`src/rtl/uart_tx_arbiter_pkg.sv`:
```
// Shared types for the uart transmit arbiter: FSM encoding and evict id width.
package uart_tx_arbiter_pkg;

    typedef enum logic [1:0] {
        S_IDLE = 2'd0,
        S_SEND = 2'd1,
        S_HOLD = 2'd2
    } arb_state_e;

    // evict_id is a fixed 3-bit field so N_REQ can go up to 8.
    localparam int EVICT_IDW = 3;

endpackage

```
`src/rtl/uart_tx_arbiter_rr_pick.sv`:
```
// Round-robin picker: first set request at or above the pointer, with wrap.
// Purely combinational so other arbiters can reuse it.
module rr_pick
    import uart_tx_arbiter_pkg::*;
#(
    parameter int N  = 4,
    parameter int IW = (N > 1) ? $clog2(N) : 1
) (
    input  logic [N-1:0]  req_i,
    input  logic [IW-1:0] ptr_i,
    output logic [N-1:0]  onehot_o,
    output logic [IW-1:0] idx_o,
    output logic          any_o
);

    // Rotating scan starting at ptr_i; the first hit wins.
    always_comb begin
        int j;
        any_o    = 1'b0;
        idx_o    = '0;
        onehot_o = '0;
        j        = 0;
        for (int i = 0; i < N; i++) begin
            j = int'(ptr_i) + i;
            if (j >= N) j = j - N;
            if (!any_o && req_i[j]) begin
                any_o = 1'b1;
                idx_o = IW'(j);
            end
        end
        if (any_o) onehot_o[idx_o] = 1'b1;
    end

endmodule

```
`src/rtl/uart_tx_arbiter.sv`:
```
// Shares one uart transmitter between N_REQ packet sources. Grants are
// round-robin and held for a whole packet; a stalled owner is evicted
// after TIMEOUT cycles without offering a byte.
module uart_tx_arbiter
    import uart_tx_arbiter_pkg::*;
#(
    parameter int N_REQ   = 4,
    parameter int TIMEOUT = 1023,
    parameter int TW      = 10
) (
    input  logic                   clk,
    input  logic                   rst_n,
    input  logic [N_REQ-1:0]       req_valid,
    input  logic [8*N_REQ-1:0]     req_data,
    input  logic [N_REQ-1:0]       req_last,
    output logic [N_REQ-1:0]       req_ready,
    output logic [N_REQ-1:0]       grant,
    output logic [7:0]             uart_data,
    output logic                   uart_wr,
    input  logic                   uart_busy,
    output logic                   evict,
    output logic [EVICT_IDW-1:0]   evict_id
);

    localparam int IW = $clog2(N_REQ);

    arb_state_e           state_q;
    logic [N_REQ-1:0]     grant_q;
    logic [IW-1:0]        owner_q;
    logic [IW-1:0]        ptr_q;
    logic [IW-1:0]        ptr_d;
    logic [TW-1:0]        cnt_q;
    logic                 last_q;
    logic                 evict_q;
    logic [EVICT_IDW-1:0] evict_id_q;

    logic [N_REQ-1:0]     win_oh;
    logic [IW-1:0]        win_idx;
    logic                 win_any;
    logic                 own_valid;
    logic                 acc;
    logic                 tmo_hit;

    rr_pick #(.N(N_REQ), .IW(IW)) u_pick (
        .req_i    (req_valid),
        .ptr_i    (ptr_q),
        .onehot_o (win_oh),
        .idx_o    (win_idx),
        .any_o    (win_any)
    );

    // Pointer moves one past the winner so the winner goes to the back of the line.
    assign ptr_d = (int'(win_idx) == N_REQ - 1) ? '0 : win_idx + IW'(1);

    assign own_valid = req_valid[owner_q];
    // A byte moves only when the owner offers it and the uart can take it.
    assign acc       = (state_q == S_SEND) && own_valid && !uart_busy;
    // Only cycles with no byte offered count towards eviction.
    assign tmo_hit   = (TIMEOUT != 0) && !own_valid && (int'(cnt_q) == TIMEOUT - 1);

    assign uart_wr   = acc;
    assign req_ready = acc ? grant_q : '0;
    assign uart_data = (state_q == S_IDLE) ? 8'h00 : req_data[{owner_q, 3'b000} +: 8];
    assign grant     = grant_q;
    assign evict     = evict_q;
    assign evict_id  = evict_id_q;

    // Arbitration FSM: IDLE picks an owner, SEND waits for a byte, HOLD spaces strobes.
    always_ff @(posedge clk or negedge rst_n) begin
        if (!rst_n) begin
            state_q    <= S_IDLE;
            grant_q    <= '0;
            owner_q    <= '0;
            ptr_q      <= '0;
            cnt_q      <= '0;
            last_q     <= 1'b0;
            evict_q    <= 1'b0;
            evict_id_q <= '0;
        end else begin
            evict_q <= 1'b0;
            case (state_q)
                S_IDLE: begin
                    if (win_any) begin
                        grant_q <= win_oh;
                        owner_q <= win_idx;
                        ptr_q   <= ptr_d;
                        cnt_q   <= '0;
                        state_q <= S_SEND;
                    end
                end
                S_SEND: begin
                    if (acc) begin
                        last_q  <= req_last[owner_q];
                        cnt_q   <= '0;
                        state_q <= S_HOLD;
                    end else if (tmo_hit) begin
                        evict_q    <= 1'b1;
                        evict_id_q <= EVICT_IDW'(owner_q);
                        grant_q    <= '0;
                        cnt_q      <= '0;
                        state_q    <= S_IDLE;
                    end else if ((TIMEOUT != 0) && !own_valid) begin
                        cnt_q <= cnt_q + TW'(1);
                    end
                end
                S_HOLD: begin
                    if (last_q) begin
                        grant_q <= '0;
                        state_q <= S_IDLE;
                    end else begin
                        state_q <= S_SEND;
                    end
                end
                default: begin
                    grant_q <= '0;
                    state_q <= S_IDLE;
                end
            endcase
        end
    end

endmodule

```
`config.mk`:
```
export PLATFORM = ihp-sg13g2
export DESIGN_NAME = uart_tx_arbiter
export DESIGN_NICKNAME = d
export VERILOG_FILES = /design/src/rtl/uart_tx_arbiter_pkg.sv /design/src/rtl/uart_tx_arbiter_rr_pick.sv /design/src/rtl/uart_tx_arbiter.sv
export SDC_FILE = /design/constraint.sdc
export NUM_CORES = 1
export LEC_CHECK = 0
export ABC_AREA = 1
export BUFFER_PORTS_ARGS = -buffer_cell sg13g2_buf_2
export CELL_PAD_IN_SITES_DETAIL_PLACEMENT = 1
export CELL_PAD_IN_SITES_GLOBAL_PLACEMENT = 1
export CORE_MARGIN = 30
export CORE_UTILIZATION = 35
export DETAILED_ROUTE_END_ITERATION = 8
export PLACE_DENSITY_LB_ADDON = 0.25
export SYNTH_ARGS = -nofsm -noshare
export SYNTH_HDL_FRONTEND = slang
export SYNTH_SLANG_ARGS = --single-unit
```
`constraint.sdc`:
```
create_clock -name clk -period 1.1 [get_ports clk]
set_input_delay 0.055 -clock clk [delete_from_list [all_inputs] [get_ports clk]]
set_output_delay 0.055 -clock clk [all_outputs]
set_load 0.05 [all_outputs]
```
`ihp-sg13g2_excerpts/config.mk`:
```
# Excerpt of ihp-sg13g2/config.mk
# A value set with ?= is a default, which the design's own settings replace.
export DONT_USE_CELLS += \
sg13g2_lgcp_1 \
sg13g2_sighold \
sg13g2_slgcp_1 \
sg13g2_dfrbp_2
export MIN_ROUTING_LAYER    ?= Metal2
export MAX_ROUTING_LAYER    ?= Metal5
```
`ihp-sg13g2_excerpts/tech.lef`:
```
# Excerpt of ihp-sg13g2/lef/sg13g2_tech.lef
LAYER Metal1
  TYPE ROUTING ;
  DIRECTION HORIZONTAL ;
  PITCH 0.42 ;
  WIDTH 0.16 ;
END Metal1
LAYER Metal2
  TYPE ROUTING ;
  DIRECTION VERTICAL ;
  PITCH 0.48 ;
  WIDTH 0.20 ;
END Metal2
LAYER Metal3
  TYPE ROUTING ;
  DIRECTION HORIZONTAL ;
  PITCH 0.42 ;
  WIDTH 0.20 ;
END Metal3
LAYER Metal4
  TYPE ROUTING ;
  DIRECTION VERTICAL ;
  PITCH 0.48 ;
  WIDTH 0.20 ;
END Metal4
LAYER Metal5
  TYPE ROUTING ;
  DIRECTION HORIZONTAL ;
  PITCH 0.42 ;
  WIDTH 0.20 ;
END Metal5
# Excerpt of ihp-sg13g2/lef/sg13g2_stdcell.lef
SITE CoreSite
  CLASS CORE ;
  SIZE 0.48 BY 3.78 ;
END CoreSite
```
`ihp-sg13g2_excerpts/setRC.tcl`:
```
# Excerpt of ihp-sg13g2/setRC.tcl
# kohm/um and pF/um, for estimates until the routed wires are extracted.
set_layer_rc -layer Metal2 -resistance 2.53519E-03 -capacitance 1.69121E-04
set_layer_rc -layer Metal3 -resistance 1.54329E-03 -capacitance 1.82832E-04
set_layer_rc -layer Metal4 -resistance 6.31424E-04 -capacitance 1.66454E-04
set_layer_rc -layer Metal5 -resistance 6.84051E-04 -capacitance 8.57431E-05
set_wire_rc -signal -resistance 2.07259E-03 -capacitance 1.73072E-04
set_wire_rc -clock -resistance 2.48603E-03 -capacitance 1.44812E-04
```
`ihp-sg13g2_excerpts/cells.lib`:
```
/* An excerpt, not the whole library; the values are those that the flow read. Cells: for some kinds
   of gate, the type with the most instances after synthesis. Some cells of the worst setup path
   after synthesis are included. Delay tables are given for some arcs of that path. Other cells,
   attributes and tables are omitted. */
/* ihp-sg13g2/lib/sg13g2_stdcell_typ_1p20V_25C.lib */
library (sg13g2_stdcell_typ_1p20V_25C) {
  delay_model : table_lookup;
  capacitive_load_unit (1,pf);
  leakage_power_unit : "1pW";
  time_unit : "1ns";
  voltage_unit : "1V";
  input_threshold_pct_fall : 50;
  input_threshold_pct_rise : 50;
  nom_temperature : 25;
  nom_voltage : 1.2;
  output_threshold_pct_fall : 50;
  output_threshold_pct_rise : 50;
  slew_lower_threshold_pct_fall : 20;
  slew_lower_threshold_pct_rise : 20;
  slew_upper_threshold_pct_fall : 80;
  slew_upper_threshold_pct_rise : 80;
  operating_conditions (sg13g2_stdcell_typ_1p20V_25C) {
    process : 1;
    temperature : 25;
    voltage : 1.2;
  }
  lu_table_template (TIMING_DELAY_7x7ds1) {
    variable_1 : input_net_transition;
    variable_2 : total_output_net_capacitance;
  }
  cell (sg13g2_a21oi_1) {
    area : 9.072;
    cell_leakage_power : 114.477;
    pin (Y) {
      direction : "output";
      function : "!((A1*A2)+B1)";
    }
    pin (A1) {
      direction : "input";
      capacitance : 0.00301392;
    }
    pin (A2) {
      direction : "input";
      capacitance : 0.00304949;
    }
    pin (B1) {
      direction : "input";
      capacitance : 0.00287829;
    }
  }
  cell (sg13g2_dfrbpq_1) {
    area : 48.9888;
    cell_leakage_power : 510.516;
    pin (Q) {
      direction : "output";
      function : "IQ";
      timing () {
        related_pin : "CLK";
        timing_sense : non_unate;
        timing_type : rising_edge;
        cell_rise (TIMING_DELAY_7x7ds1) {
          index_1 ("0.0186, 0.0966, 0.174, 0.3294, 0.6408, 1.263, 2.5074");
          index_2 ("0.001, 0.0234, 0.039, 0.0648, 0.108, 0.18, 0.3");
          values ( \
            "0.156312, 0.221556, 0.264872, 0.336742, 0.456284, 0.655461, 0.98727", \
            "0.193883, 0.259702, 0.303134, 0.374646, 0.494267, 0.693571, 1.02603", \
            "0.219552, 0.28525, 0.328671, 0.400172, 0.519756, 0.718981, 1.05283", \
            "0.258003, 0.323679, 0.367198, 0.438686, 0.558207, 0.75734, 1.0894", \
            "0.313349, 0.378983, 0.422406, 0.494019, 0.613563, 0.812697, 1.14462", \
            "0.389671, 0.455303, 0.498808, 0.570266, 0.689911, 0.889149, 1.22102", \
            "0.492522, 0.55849, 0.601935, 0.673454, 0.793027, 0.992345, 1.32417" \
          );
        }
      }
    }
    pin (CLK) {
      direction : "input";
      capacitance : 0.00276968;
    }
    pin (D) {
      direction : "input";
      capacitance : 0.00141962;
    }
    pin (RESET_B) {
      direction : "input";
      capacitance : 0.00508666;
    }
    ff (IQ,IQN) {
      clear : "RESET_B'";
      clocked_on : "CLK";
      next_state : "D";
    }
  }
  cell (sg13g2_inv_1) {
    area : 5.4432;
    cell_leakage_power : 63.0032;
    pin (Y) {
      direction : "output";
      function : "!(A)";
    }
    pin (A) {
      direction : "input";
      capacitance : 0.00286745;
    }
  }
  cell (sg13g2_inv_2) {
    area : 7.2576;
    pin (Y) {
      direction : "output";
      function : "!(A)";
      timing () {
        related_pin : "A";
        timing_sense : negative_unate;
        timing_type : combinational;
        cell_fall (TIMING_DELAY_7x7ds1) {
          index_1 ("0.0186, 0.0966, 0.174, 0.3294, 0.6408, 1.263, 2.5074");
          index_2 ("0.001, 0.0468, 0.078, 0.1296, 0.216, 0.36, 0.6");
          values ( \
            "0.0173028, 0.0716669, 0.106156, 0.163123, 0.258475, 0.417396, 0.68226", \
            "0.0342181, 0.117249, 0.15504, 0.213225, 0.308645, 0.46743, 0.732307", \
            "0.0429622, 0.15119, 0.195612, 0.259395, 0.357625, 0.516723, 0.781222", \
            "0.0539328, 0.201876, 0.259013, 0.336465, 0.4471, 0.613105, 0.878538", \
            "0.0687964, 0.27678, 0.354385, 0.456963, 0.594909, 0.787725, 1.07158", \
            "0.0883517, 0.380479, 0.491683, 0.632519, 0.819937, 1.06572, 1.40555", \
            "0.113438, 0.515765, 0.676644, 0.88139, 1.14059, 1.48104, 1.92428" \
          );
        }
      }
    }
    pin (A) {
      direction : "input";
      capacitance : 0.00567488;
    }
  }
  cell (sg13g2_nand2_1) {
    area : 7.2576;
    cell_leakage_power : 81.2456;
    pin (Y) {
      direction : "output";
      function : "!(A*B)";
    }
    pin (A) {
      direction : "input";
      capacitance : 0.00288593;
    }
    pin (B) {
      direction : "input";
      capacitance : 0.00297812;
    }
  }
  cell (sg13g2_nor2b_1) {
    area : 9.072;
    pin (Y) {
      direction : "output";
      function : "!(A+!B_N)";
      timing () {
        related_pin : "A";
        timing_sense : negative_unate;
        timing_type : combinational;
        cell_rise (TIMING_DELAY_7x7ds1) {
          index_1 ("0.0186, 0.0966, 0.174, 0.3294, 0.6408, 1.263, 2.5074");
          index_2 ("0.001, 0.0234, 0.039, 0.0648, 0.108, 0.18, 0.3");
          values ( \
            "0.035322, 0.168088, 0.258256, 0.406608, 0.655046, 1.06863, 1.75833", \
            "0.0582541, 0.20336, 0.293643, 0.442558, 0.691437, 1.1055, 1.79641", \
            "0.0706163, 0.236802, 0.328509, 0.477004, 0.725775, 1.13966, 1.83025", \
            "0.0874777, 0.29499, 0.396034, 0.549591, 0.798989, 1.21307, 1.90281", \
            "0.110197, 0.382883, 0.507566, 0.682776, 0.945476, 1.363, 2.05223", \
            "0.139934, 0.503086, 0.664438, 0.88547, 1.19399, 1.64713, 2.34657", \
            "0.178388, 0.659803, 0.878622, 1.17002, 1.56731, 2.11396, 2.89765" \
          );
        }
      }
    }
    pin (A) {
      direction : "input";
      capacitance : 0.00292348;
    }
    pin (B_N) {
      direction : "input";
      capacitance : 0.00226593;
    }
  }
  cell (sg13g2_o21ai_1) {
    area : 9.072;
    cell_leakage_power : 126.64;
    pin (Y) {
      direction : "output";
      function : "!((A1+A2)*B1)";
    }
    pin (A1) {
      direction : "input";
      capacitance : 0.00337155;
    }
    pin (A2) {
      direction : "input";
      capacitance : 0.0033406;
    }
    pin (B1) {
      direction : "input";
      capacitance : 0.00320963;
    }
  }
}
```
# Word level (Yosys, flattened, before mapping)
# Index checks and enable logic that the tools add are counted.
# word_totals
reg_bits,24
in_bits,43
output_inout_bits,21
elab_cells,111
# op_classes
n_addsub,9
order_cmp,11
n_eq_ne,10
n_shift,1
muxes,51
bitwise_logic,1
reduce_logical,20
# ops
operator,count
"less-than comparator 32 x 4 -> 1 bit, second input constant",4
2-to-1 mux 32 bit,4
"greater-or-equal comparator 32 x 4 -> 1 bit, second input constant",3
"subtractor 32 x 4 -> 32 bit, second input constant",3
2-to-1 mux 10 bit,4
variable part select 32 x 6 -> 8 bit,1
2-to-1 mux 4 bit,5
one-hot mux 10 bit (2 select lines),1
2-to-1 mux 1 bit,19
2-to-1 mux 2 bit,8
binary-select mux 1 bit (select 2 bit),6
one-hot mux 4 bit (3 select lines),1
"adder 10 x 1 -> 10 bit, second input constant",1
"== test 10 x 2 -> 1 bit, second input constant",1
2-to-1 mux 8 bit,1
logical AND 1 bit,7
"adder 2 x 2 -> 3 bit, second input constant",2
"less-than comparator 2 x 3 -> 1 bit, second input constant",2
"!= test 2 bit, second input constant",3
one-hot mux 2 bit (3 select lines),1
AND reduction 2 bit,3
AND reduction 3 bit,2
logical NOT 1 bit,5
"== test 2 x 1 -> 1 bit, second input constant",2
other kinds (14),14

# Logic depth before layout (Yosys ltp)
# depth
ltp_word,21
mapped_depth,12
depth_no_buf,11

# Hierarchy
# Synthesis repeated with hierarchy kept, for this count alone.
# hier_totals
cells_unflattened,278
area_unflattened_um2,3378.4
# by_module_without_submodules
module,instances,cells_per_inst,area_per_inst_um2,seq_area_each_um2
uart_tx_arbiter,1,222,2868.5,1175.7
rr_pick,1,56,509.8,0.0

# Least setup slack after synthesis
# OpenSTA, ideal clock, no wires.
# synth_timing
path_kind,flip-flop to output port
startpoint,reg state_q[0]
endpoint,out req_ready[0]
arrival_ps,1127
slack_ps,-82
path_stages_with_launch,7
path_buffers,0
cell_sequence,dfrbpq_1 > inv_1 > nor2_2 > nand3_1 > nor2_2 > inv_2 > nor2b_1
# synth_via
elab_chain_cells,4
# synth_rtl
item,line,rtl
from (decl),uart_tx_arbiter.sv:27,arb_state_e state_q;
from (signal assigned),uart_tx_arbiter.sv:71,state_q <= S_IDLE;
from (signal assigned),uart_tx_arbiter.sv:88,state_q <= S_SEND;
from (signal assigned),uart_tx_arbiter.sv:95,state_q <= S_HOLD;
== test 2 x 1 -> 1 bit,uart_tx_arbiter.sv:57,assign acc = (state_q == S_SEND) && own_valid && !uart_busy;
logical AND 1 bit (2 in a row),uart_tx_arbiter.sv:57,
named net uart_wr,uart_tx_arbiter.sv:19,"output logic uart_wr,"
2-to-1 mux 4 bit,uart_tx_arbiter.sv:62,assign req_ready = acc ? grant_q : '0;
to (decl),uart_tx_arbiter.sv:16,"output logic [N_REQ-1:0] req_ready,"
# The timed path passes the listed nets, and every way through them passes these cells.

# Worst setup path after layout
# layout_timing
startpoint,reg cnt_q[1]
endpoint,reg cnt_q[9]
# layout_via
elab_chain_cells,5
elab_cells_between_ends,9
# layout_rtl
item,line,rtl
from (decl),uart_tx_arbiter.sv:32,logic [TW-1:0] cnt_q;
from (signal assigned),uart_tx_arbiter.sv:103,cnt_q <= cnt_q + TW'(1);
adder 10 x 1 -> 10 bit / == test 10 x 2 -> 1 bit (equally long branches),"uart_tx_arbiter.sv:103, uart_tx_arbiter.sv:59",
2-to-1 mux 10 bit / logical AND 1 bit (equally long branches),"uart_tx_arbiter.sv:102, uart_tx_arbiter.sv:59",
2-to-1 mux 10 bit,uart_tx_arbiter.sv:96,end else if (tmo_hit) begin
2-to-1 mux 10 bit,uart_tx_arbiter.sv:92,if (acc) begin
one-hot mux 10 bit (2 select lines),uart_tx_arbiter.sv:81,case (state_q)
# Several ways; a longest one is shown, not always the timed one. The select of a mux whose other input is x is not followed.
# A chain may end at the register's enable or synchronous reset.

# The excerpt's cells in the synthesized netlist
# synth_cells_by_type
cell_type,count,area_um2
nand2_1,49,355.6
inv_1,35,190.5
a21oi_1,25,226.8
o21ai_1,25,226.8
dfrbpq_1,24,1175.7
nor2b_1,7,63.5
inv_2,4,29.0
types not in the excerpt (16),106,1048.7
all cells,275,3316.7

# Cell delays on the worst setup path before layout
# OpenSTA, ideal clock, no wires.
# synth_launch
path_kind,flip-flop to output port
launch_clk_at_ns,0.0000
# synth_arcs
cell_type,pins,edges,input_slew_ns,fanout,load_pF,arc_delay_ns
dfrbpq_1,CLK to Q,rise to rise,0.0000,2,0.0087,0.1696
inv_1,A to Y,rise to fall,0.0466,2,0.0083,0.0471
nor2_2,B to Y,fall to rise,0.0366,5,0.0148,0.0796
nand3_1,C to Y,rise to fall,0.0816,3,0.0112,0.1413
nor2_2,B to Y,fall to rise,0.1172,4,0.0622,0.2569
inv_2,A to Y,rise to fall,0.2729,5,0.0142,0.0886
nor2b_1,A to Y,fall to rise,0.0670,1,0.0500,0.3436
# synth_capture
arrival_ns,1.1266
required_ns,1.0450
slack_ns,-0.0816

==> run summary <==
Status: complete, but fails checks
Failing checks: setup timing
Post-Syn Nets: 318
Gr usage total: 5.39%
Post-synth top area cell: dfrbpq_1
Initial drt markers: 117
ANT cells: 0
Yosys warns: 1
Yosys top cell area share: 35.4%
Routability Congestion: 0.554
Via count: 2138
Area delta synth->final: 51.9%
Root Buffer: buf_4
Die Y: 157 um
Count leader, synth: nand2_1
F_max: 807 MHz
Reg-to-Reg Start: cnt_q[1]$_DFFE_PN0P_
Cell Pwr Density: 1250 nW/um^2
Post-synth cell types: 23
XOR/XNOR Fraction of Synth Area: 3.50%
Synth top cells by count: nand2_1, inv_1, a21oi_1, o21ai_1, dfrbpq_1
Max_slew headroom: 88.7%
Setup Skew: 0.00228 ns
Hpwl dp: 7.79 mm
Drt via density: 5.28
Simple-gate portion of the synthesized area: 36.8%
Worst slack, placed: -0.190 ns
Global-route wire length before repair: 15.0 mm
Clk slew on worst S/H paths: 0.05 ns
Pre-Repair DR Iteration Count: 4
Flop pwr share: 26.6%
Nets: 447
CP Class: flop to flop
CTS tree: done
Row cnt: 25
Worst Hold Slack: 0.0644 ns
WP data arrival: 1.30 ns
H-tree levels: 2
Hold Path Class: primary input to async pin
Routed wl Metal3: 4.46 mm
Clock sink total: 24
Die area: 24800 sq um
Peak supply drop: 20.4 mV
Ratio of cells with drive above 1 in the final layout: 41.7%
Cell-internal power: 0.00361 W
Syn Area/Cell: 12.1 sq um
Filler cells: 693
Placeable core area: 9160 sq um
Fin crit share: 113%
Max-fanout violation count: 0
Smallest setup slack after layout: -0.139 ns
Complex-gate fraction of the synthesized area: 14.1%
Metal2 WL: 5.89 mm
P_sw: 0.00267 W
Clock power share: 6.3%
Final slew viol count: 0
Worst r2r dst: cnt_q[9]$_DFFE_PN0P_
Top cells by area, synth: dfrbpq_1, nand2_1, a21oi_1
Initial core utilization: 36.2%
Post-synthesis sequential area ratio: 35.4%
Final WL: 10.4 mm
Post-synthesis mux area share: 0%
Final setup viols: 32
Cells after Synth: 275
Clock Path Buffers: 2
Main combinational cell family by area after synthesis: simple AND/OR/NAND/NOR gates
Worst slew pin tran: 0.284 ns
Setup crit end kind: flop
RSZ-0062 raised after global routing: true
# DRC: 0
Worst R2R Path Depth: 8
Latest clock arrival within the worst-skew pair: 0.19 ns
Via count of the first global-routing pass: 2272
Max-Cap Viols: 0
R2R Setup Slk: -0.14 ns
Antenna violations before repair: 0
DR WL Metal4: 84 um
PortBufs: 62
Net Sw Frac: 42.5%
Area after DPL: 4180 sq um
Finished Cell Area: 5040 sq um
Post-Syn Area: 3320 sq um
Predominant post-synthesis flop cell: dfrbpq_1
#FFs+latches synth: 24
Pin count of the biggest net entering global routing: 9
Crit Path Max Fanout: 3
Chip Width: 157 um
Final min period: 1.24 ns
Combinational power share: 67.1%
Global route total overflow: 0
CP startpoint kind: flop
Num CTS Buffers: 5
Routed wire per std cell: 25.8 um
Tap cells: 0
Final Core Density: 55.0%
WP data required: 1.16 ns
Final hold vios: 0
Final ANT Viol Nets: 0
P_leak: 251 nW
Num ports: 64
through the flow:
step	total power (W)	TNS, ns	instances
2_1_floorplan	0.00366	-0.529	275
3_3_place_gp	0.00453	-1.76	377
3_5_place_dp	0.00461	-2.76	377
4_1_cts	0.00575	-1.84	396
5_1_grt	0.00667	-5.72	405
6_report	0.00628	-2.68	405
registers in the layout, summed over array words and instances (netlist names):
signal / count
owner_q: 2
last_q: 1
state_q: 2
ptr_q: 2
grant: 4
evict_id: 2
evict: 1
cnt_q: 10
metal layers:
layer   track usage (%)  part of all wire (%)
Metal4                0                  0.81
Metal5                0                     0
Metal2             13.3                    56
Metal3             8.75                    43
area by class of cell:
cell class	instances	area [sq um]	share of cell area [%]
multi-input cells	201	2020	40.1
repair buffers	131	1490	29.6
flip-flops and latches	24	1180	23.4
inverters	40	243	4.83
clock buffers	8	94.3	1.87
tie cells	1	7.26	0.144
repair_timing:
action | 4_1_cts | 5_1_grt
setup endpoints to repair | 34 | 34
gates resized for setup | 66 | 44
hold buffers | 0 | 1
pin swaps | 10 | 23
setup buffers | 11 | 10
endpoints found under the hold margin | 0 | 1
power by group through the flow:
stage	Clock [W]	Combinational, W	Sequential [W]
after CTS	0.000409	0.00368	0.00166
final	0.000395	0.00421	0.00167
after global routing	0.000447	0.00453	0.00169
after global placement	0	0.00286	0.00167
after floorplan	0	0.00196	0.00170
after detailed placement	0	0.00294	0.00167
cells in the final DEF, fill, tap and decap left out:
cell and instances:
buf_2 63, buf_1 46, nand2_1 36, inv_1 32, o21ai_1 25, nand3_1 23
a21oi_2 23, dfrbpq_1 21, buf_8 20, nand2_2 18, nand2b_1 17, nor2_1 16
nor2_2 14, xnor2_1 8, buf_4 7, inv_2 5, nor2b_2 5, nor3_2 4
inv_4 3, nand4_1 3, a21oi_1 3, dfrbpq_2 3, nor2b_1 2, nand2b_2 2
buf_16 2, nor4_1 1, nor3_1 1, tielo 1, dlygate4sd3_1 1
cell families (layout without fill, tap and decap cells):
logic type             after synthesis  in the layout
AO/OA/AOI/OAI                       51             51
buffers and inverters               49            179
XOR/XNOR                             8              8
other                                1              1
flip-flops                          24             24
AND/OR/NAND/NOR                    142            142
worst max-delay path by stage:
| stage | depth (start not counted) | endpoint | start | slack, ns |
|---|---|---|---|---|
| 3_3_place_gp | 10 | ptr_q[1]$_DFFE_PN0P_ | ptr_q[0]$_DFFE_PN0P_ | -0.17 |
| 2_1_floorplan | 6 | req_ready[0] | state_q[0]$_DFFE_PN0P_ | -0.07 |
| 4_1_cts | 10 | req_ready[1] | owner_q[0]$_DFFE_PN0P_ | -0.09 |
| 6_report | 8 | cnt_q[9]$_DFFE_PN0P_ | cnt_q[1]$_DFFE_PN0P_ | -0.14 |
| 5_1_grt | 12 | grant[3]$_DFFE_PN0P_ | ptr_q[0]$_DFFE_PN0P_ | -0.25 |
| 3_5_place_dp | 10 | ptr_q[1]$_DFFE_PN0P_ | ptr_q[0]$_DFFE_PN0P_ | -0.19 |
critical path, cell delays in order (launching register included):
cell,delay [ns]
dfrbpq_1,0.21
nand2_1,0.11
nor2_1,0.19
nand2_2,0.11
nor2_1,0.12
nand2_1,0.08
xnor2_1,0.09
nand3_1,0.11
o21ai_1,0.07
Note: power is estimated with default switching activity, not from simulation.
